**src/rtl/ix_pkg.sv**
```systemverilog
// rtl/ix_pkg.sv - decoded bundle width and field offsets shared by decode, issue queue and issue
package ix_pkg;

   localparam int IX_BUNDLE_W = 248;

   localparam int IX_PC_LSB       = 184;
   localparam int IX_PC_W         = 64;
   localparam int IX_BP           = 183;
   localparam int IX_BP_TRACK_LSB = 181;
   localparam int IX_BP_TRACK_W   = 2;
   localparam int IX_BT_LSB       = 117;
   localparam int IX_BT_W         = 64;
   localparam int IX_OP_LSB       = 113;
   localparam int IX_OP_W         = 4;
   localparam int IX_RD_LSB       = 108;
   localparam int IX_RS1_LSB      = 103;
   localparam int IX_RS2_LSB      = 98;
   localparam int IX_REG_W        = 5;
   localparam int IX_IMM_LSB      = 34;
   localparam int IX_IMM_W        = 64;
   localparam int IX_FU_LSB       = 30;
   localparam int IX_FU_W         = 4;
   localparam int IX_ALU_OP_LSB   = 24;
   localparam int IX_ALU_OP_W     = 6;
   localparam int IX_MEM_SIZE_LSB = 22;
   localparam int IX_MEM_SIZE_W   = 2;
   localparam int IX_MEM_SIGNED   = 21;
   localparam int IX_CSR_ADDR_LSB = 9;
   localparam int IX_CSR_ADDR_W   = 12;
   localparam int IX_CSR_OP_LSB   = 7;
   localparam int IX_CSR_OP_W     = 2;
   localparam int IX_LEGAL        = 6;
   localparam int IX_WB_EN        = 5;
   localparam int IX_IS_LOAD      = 4;
   localparam int IX_IS_STORE     = 3;
   localparam int IX_IS_BRANCH    = 2;
   localparam int IX_IS_JUMP      = 1;
   localparam int IX_FENCEI       = 0;

endpackage

```
**src/rtl/ix_queue.sv**
```systemverilog
// rtl/ix_queue.sv - decode-to-issue circular queue presenting the two oldest bundles for dual issue
module ix_queue
   import ix_pkg::*;
#(
   parameter int WIDTH = IX_BUNDLE_W,
   parameter int DEPTH = 4
) (
   input  logic                     clk,
   input  logic                     rst_n,
   input  logic [WIDTH-1:0]         dec_ix_bundle,
   input  logic                     dec_ix_valid,
   output logic                     dec_ix_ready,
   output logic [WIDTH-1:0]         ix_bundle0,
   output logic                     ix_valid0,
   output logic [WIDTH-1:0]         ix_bundle1,
   output logic                     ix_valid1,
   input  logic                     ix_pop0,
   input  logic                     ix_pop1,
   input  logic                     flush,
   output logic [$clog2(DEPTH):0]   ix_count
);

   localparam int PW = $clog2(DEPTH);
   localparam int CW = PW + 1;

   logic [WIDTH-1:0] r_mem [DEPTH];
   logic [PW-1:0]    r_rd_ptr;
   logic [PW-1:0]    r_wr_ptr;
   logic [CW-1:0]    r_count;

   logic             w_full;
   logic             w_push;
   logic             w_valid0;
   logic             w_valid1;
   logic [1:0]       w_npop;
   logic [PW-1:0]    w_rd_ptr1;

   // Ready looks only at registered occupancy so no input reaches any output.
   assign w_full    = (r_count == CW'(DEPTH));
   assign w_push    = dec_ix_valid & ~w_full;
   assign w_valid0  = (r_count != '0);
   assign w_valid1  = (r_count >= CW'(2));
   assign w_rd_ptr1 = r_rd_ptr + PW'(1);

   always_comb begin
      w_npop = 2'd0;
      if (ix_pop0 && ix_pop1 && w_valid1) begin
         w_npop = 2'd2;
      end else if (ix_pop0 && w_valid0) begin
         w_npop = 2'd1;
      end
   end

   always_ff @(posedge clk or negedge rst_n) begin
      if (!rst_n) begin
         r_rd_ptr <= '0;
         r_wr_ptr <= '0;
         r_count  <= '0;
      end else if (flush) begin
         r_rd_ptr <= '0;
         r_wr_ptr <= '0;
         r_count  <= '0;
      end else begin
         r_rd_ptr <= r_rd_ptr + PW'(w_npop);
         r_wr_ptr <= r_wr_ptr + PW'(w_push);
         r_count  <= r_count + CW'(w_push) - CW'(w_npop);
      end
   end

   always_ff @(posedge clk or negedge rst_n) begin
      if (!rst_n) begin
         for (int i = 0; i < DEPTH; i++) begin
            r_mem[i] <= '0;
         end
      end else if (w_push && !flush) begin
         r_mem[r_wr_ptr] <= dec_ix_bundle;
      end
   end

   assign dec_ix_ready = ~w_full;
   assign ix_valid0    = w_valid0;
   assign ix_valid1    = w_valid1;
   assign ix_bundle0   = r_mem[r_rd_ptr];
   assign ix_bundle1   = r_mem[w_rd_ptr1];
   assign ix_count     = r_count;

endmodule

```
**config.mk**
```make
export PLATFORM = asap7
export DESIGN_NAME = ix_queue
export DESIGN_NICKNAME = d
export VERILOG_FILES = /design/src/rtl/ix_pkg.sv /design/src/rtl/ix_queue.sv
export SDC_FILE = /design/constraint.sdc
export NUM_CORES = 2
export LEC_CHECK = 0
export ABC_AREA = 1
export BUFFER_PORTS_ARGS = -buffer_cell BUFx4_ASAP7_75t_R
export CORE_MARGIN = 3
export CORE_UTILIZATION = 40
export CORNER = BC
export DETAILED_ROUTE_END_ITERATION = 12
export PLACE_DENSITY_LB_ADDON = 0.2
export REMOVE_ABC_BUFFERS = 1
export SETUP_SLACK_MARGIN = 30.0
export SYNTH_ARGS = -nofsm -noshare
export SYNTH_HDL_FRONTEND = slang
export SYNTH_SLANG_ARGS = --single-unit
```
**constraint.sdc**
```tcl
# times in ps, capacitances in fF
create_clock -name clk -period 260 [get_ports clk]
set_input_delay 0 -clock clk [delete_from_list [all_inputs] [get_ports clk]]
set_output_delay 0 -clock clk [all_outputs]
set_load 0.5 [all_outputs]
```
## Word level (Yosys, flattened, before mapping)

Index checks and enable logic that the tools add are counted.

| storage, ports and cells | value |
|---|---|
| logic and storage cells | 44 |
| memories | 0 |
| register bits after elaboration | 999 |
| ROM bits | 0 |
| bits in latches | 0 |
| RAM bits | 0 |

| operators by class | value |
|---|---|
| bitwise logic cells | 5 |
| multiply operators | 0 |
| reductions and logical operators | 7 |
| $lt $le $gt $ge | 5 |
| shift-type cells | 0 |
| add/subtract/negate cells | 5 |
| div/mod/pow operators | 0 |
| muxes and demuxes | 14 |
| equal/unequal tests | 1 |

Operator list:

| operator | count |
|---|---|
| $mux W248 | 5 |
| $bmux W248 S2 | 2 |
| $bwmux W992 | 1 |
| $demux W248 S2 | 1 |
| $ge A3 B3 Y1 const B | 3 |
| $not A2 Y3 | 3 |
| $mux W2 | 3 |
| $logic_and A1 B1 Y1 | 5 |
| $add A3 B1 Y3 | 1 |
| $eq A3 B3 Y1 const B | 1 |
| $ge A3 B2 Y1 const B | 1 |
| $lt A3 B1 Y1 const B | 1 |
| $mux W3 | 1 |
| $reduce_bool A3 Y1 | 1 |
| $sub A3 B2 Y3 | 1 |
| $add A2 B1 Y2 | 1 |
| $add A2 B1 Y2 const B | 1 |
| $add A2 B2 Y2 | 1 |
| $and A1 B1 Y1 | 1 |
| $logic_not A1 Y1 | 1 |
| $mux W1 | 1 |
| $not A1 Y1 | 1 |

## Logic depth before layout (Yosys ltp)

| depth | value |
|---|---|
| word-level depth | 6 |
| mapped depth | 10 |
| mapped depth without buffers | 10 |

## Worst setup path after synthesis

OpenSTA, ideal clock, no wires.

| timing path | value |
|---|---|
| kind | register -> register |
| start point | register r_count[2] (netlist: ix_count[2]) |
| end point | register r_count[2] (netlist: ix_count[2]) |
| setup slack | 17.7 ps |
| required time | 245.4 ps |
| period minus slack after synthesis | 242.3 ps |
| arrival time | 227.6 ps |
| cell stages (with the launch flop) | 11 |
| cells stage by stage | DFFASRHQNx1 -> AND2x2 -> NOR2x1 -> NOR2x1 -> XOR2x2 -> AND2x2 -> INVx1 -> FAx1 -> XOR2x2 -> AOI21x1 -> OA21x2 |

| on the way | value |
|---|---|
| word-level cells in the longest chain between the ends | 6 |

RTL lines:

| element | RTL line | text |
|---|---|---|
| start: declaration | ix_queue.sv:29 | `logic [CW-1:0] r_count;` |
| start signal: assignment | ix_queue.sv:66 | `r_count <= r_count + CW'(w_push) - CW'(w_npop);` |
| $eq A3 B3 Y1 or $reduce_bool A3 Y1 (tied branches) | ix_queue.sv:39, ix_queue.sv:41 |  |
| $not A1 Y1 or $logic_and A1 B1 Y1 (tied branches) | ix_queue.sv:40, ix_queue.sv:49 |  |
| $and A1 B1 Y1 or $mux W1 (tied branches) | ix_queue.sv:40, ix_queue.sv:49 |  |
| $add A3 B1 Y3 or $mux W2 (tied branches) | ix_queue.sv:66, ix_queue.sv:47 |  |
| $sub A3 B2 Y3 * | ix_queue.sv:66 |  |
| $mux W3 * | ix_queue.sv:59 | `end else if (flush) begin` |

Mark *: on every way between the ends. The rest lies on a longest branch, timed or not.
A chain may end at the register's enable or synchronous reset.

## Worst setup path in the final report

| timing path | value |
|---|---|
| start point | register r_rd_ptr[0] |
| end point | output ix_bundle1[143] |

| on the way | value |
|---|---|
| word-level cells in the longest chain between the ends | 5 |

RTL lines:

| element | RTL line | text |
|---|---|---|
| start: declaration | ix_queue.sv:27 | `logic [PW-1:0] r_rd_ptr;` |
| start signal: assignment | ix_queue.sv:64 | `r_rd_ptr <= r_rd_ptr + PW'(w_npop);` |
| $add A2 B1 Y2 | ix_queue.sv:43 | `assign w_rd_ptr1 = r_rd_ptr + PW'(1);` |
| $not A2 Y3 (implied by the code) | ix_queue.sv:84 | `assign ix_bundle1 = r_mem[w_rd_ptr1];` |
| $bmux W248 S2 | ix_queue.sv:84 |  |
| $mux W248 (implied by the code) (2 in series) | ix_queue.sv:84 |  |
| end: declaration | ix_queue.sv:15 | `output logic [WIDTH-1:0] ix_bundle1,` |

No other way between the ends. The select of a mux whose other input is x is not followed.

==> results.txt <==
The run finished, with violations left. The checks that failed: negative setup slack. For the endpoint required time on the critical path, the log shows 260 ps. The number of design rule violations left after detail routing is 0.

Setup repair after global routing could not meet its margin everywhere. Detailed placement ended at an HPWL of 21800 um. For the number of fill cells, the log shows 12.4k.

For the number of CTS-inserted buffers, the log shows 57. Wires add up to 33100 um. In this run the vertical extent of the chip is 55.9 um. Clock latency on the worst-skew pair, taken at its later pin, is 86 ps.

Gate count of the mapped netlist: 7419. The count of clock tree sinks is 999. The headroom to the max-slew limit came out at 0.0820. The logs give 6 for the first-pass iteration count of the detailed router and 0 for the number of max-cap violations.

Timing would allow up to 3090 MHz. Deepest level of the CTS H-tree: 2. The cell area that synthesis handed to floorplanning was 995 um2. Launch point of the worst path: r_rd_ptr[0]. Leaving out fill and tap cells, the most frequent cell in the layout is BUFx2.

The tools report the via count of the first global-routing pass as 75.5k. The number of antenna diodes in the final layout is 0. Data on the critical path arrives at its endpoint at 324 ps.

For the maximum vdd ir drop, the log shows 13.4 mV. The worst setup path is launched from a flop. The tools report the total I/O pin count as 756.

The tree is rooted in a BUFx16f. For the post-synthesis cell type count, the log shows 24. The count of synthesis-stage warnings from yosys came out at 1. The worst hold-check path type is in2reg.

Remaining antenna violation count after routing: 0. The floorplan step defined a die boundary enclosing 0.00312 mm2. Dividing the detail-routed wire length by the instance count gives 2.92 um. Source of the worst register-to-register timing path: r_wr_ptr[0]. Setup violations remaining at the end of the flow were counted as 1060.

Final critical delay including setup and external delays: 323 ps. The register bit total from synthesis was 999. The largest net degree at the start of global routing is 82, and the standard-cell row count is 183. The tools report the largest clock skew in the final design as 15.3 ps. From left edge to right edge, the die measures 55.9 um. The detail-routed via count per cell is 7.51, and the weighted congestion at the end of routability-driven global placement is 0.572. For this design the ratio of total power to cell area is 29900 mW/mm2.

The run gives -63.5 ps as the least setup slack across all paths after layout. STA classifies the critical path endpoint as a primary output. For the overall fraction of global-route tracks in use, the log shows 0.120. The standby leakage power is 0.716 uW.

The number of port buffers is 755. The area growth from synthesis to layout is 33.1%. The final layout net count is 11.1k. The fraction of layout cells with a size suffix above 1 is 0.345.

In this run the most critical hold path is launched from dec_ix_bundle[175]. For the pin with the worst max-slew slack, the measured transition is 294 ps. After clock tree synthesis, the clock-pin slew on the worst setup and hold paths is 15 ps. The placed instance count came out at 9424.

TritonCTS built the clock tree. Each instance of the synthesized netlist takes up on average 0.134 um2. Excluding fillers, the count of instances in the completed layout stands at 11.3k. Across all layers, the routed design uses 85.1k vias. Smallest hold slack: 13.3 ps.

Leaving out fill and tap cells, the most frequent cells in the layout are 1685 x BUFx2, 1000 x INVx1, 999 x DFFASRHQNx1, 999 x TIEHIx1, 752 x NAND2x1. The first-pass GRT wire length was 47100 um; the leftover overflow at the end of global routing was 0. For the starting density of the core, the log shows 0.404. The portion of the post-synthesis area used by sequential elements is 0.380, and the fraction of the cycle the final worst path needs is 1.24. Along the worst path, the maximum fanout reaches 35. For the total count of max-transition violations in the final report, the log shows 0. For the hold violation total from the final report, the log shows 0.

The critical path in this run is classified as reg2out. The run gives 3 as the number of buffers on the longest clock path. In this run, the number of DRC markers left after iteration 0 of detailed routing was 1764. Core outline area: 0.00246 mm2.
==> cells by family after synthesis <==
group / Yosys count / synth area share
compound gates: 2489 / 0.270
xor+xnor: 3 / 0.000483
fa+ha+maj: 1 / 0.000205
buf+inv: 1665 / 0.0954
flops: 999 / 0.380
other cells: 1 / 0.0000439
simple gates: 2261 / 0.253
==> area by class of cell <==
type                            instances  area, um2  share of cell area
Clock buffer                           94       30.1              0.0227
Timing Repair inverter                  2      0.467            0.000352
Tie cell                              999       43.7              0.0330
Sequential cell                       999        379               0.286
Clock inverter                         10      0.919            0.000693
Tap cell                              458       13.4              0.0101
Multi-Input combinational cell       4754        527               0.398
Timing Repair Buffer                 3017        286               0.216
Inverter                             1005       44.4              0.0335
==> worst max-delay path, cell delays in order (launching register included) <==
cell	delay, ps
DFFASRHQNx1	44
BUFx3	19
INVx5	9
NAND2x2	12
BUFx6f	19
BUFx12f	19
OA21x2	28
AO221x1	26
BUFx4	21
==> what timing repair did <==
action | 4_1_cts | 5_1_grt
endpoints found under the setup margin | 1477 | 1491
pin swaps | 7 | 72
resized for setup | 128 | 382
gates cloned | 14 | 40
endpoints found under the hold margin | 1942 | 0
hold buffers | 1669 | 0
setup buffers | 18 | 69
==> state kept, by name, indices dropped and copies added (netlist names) <==
name      count
r_rd_ptr      2
r_wr_ptr      2
r_mem       992
ix_count      3
==> Yosys cell counts, drive strengths merged <==
library cell / instances / area share
NAND2: 755 / 0.066
NAND3: 744 / 0.12
DFFASRHQN: 999 / 0.38
BUF: 660 / 0.051
OAI21: 747 / 0.088
AND3: 4 / 0.00035
NOR2: 749 / 0.066
AO21: 734 / 0.065
OA21: 509 / 0.052
OR2: 1 / 0.000088
FA: 1 / 0.00021
AO221: 248 / 0.036
AOI21: 251 / 0.029
AND2: 8 / 0.00076
TIEHI: 1 / 0.000044
INV: 1005 / 0.044
XOR2: 3 / 0.00048
==> metrics by stage <==
stage	power, uW	area [um2]	worst slack (ps)	utilization	TNS (ps)
floorplan	19400	988	-19505	-	-
global placement	32000	1130	-1.20	0.460	-7.11
detailed placement	32100	1130	-2.67	0.460	-29.1
CTS	38700	1300	-73.2	0.526	-32346
global route	41000	1330	-77.9	0.538	-40921
finish	39600	1330	-63.5	0.538	-26747
==> power breakdown <==
| group | switching [uW] | internal [uW] | leakage [uW] |
|---|---|---|---|
| logic | 11100 | 12000 | 0.571 |
| registers | 1800 | 9060 | 0.114 |
| clock network | 2240 | 3440 | 0.0310 |
==> path summary, 6_finish.rpt <==
kind,end,slack (ps),cells past startpoint
setup reg to reg,r_mem[697],-50,5
hold reg to reg,r_mem[268],39,1
setup / recovery,ix_bundle1[143],-63,8
min in group asynchronous,r_mem[324],27,7
hold / removal,r_mem[919],13,8
max in group asynchronous,r_mem[718],71,9
==> layer usage <==
metal / wire length [um] / part of all wire / track usage / vias up
M1: - / - / - / 30200
M6: 2 / 0.000060 / 0 / 0
M4: 4340 / 0.13 / 0.0377 / 650
M3: 16500 / 0.50 / 0.251 / 6127
M5: 917 / 0.028 / 0.0204 / 2
M7: 0 / 0 / 0 / -
M2: 11400 / 0.34 / 0.271 / 48200
Note: power is estimated with default switching activity, not from simulation.
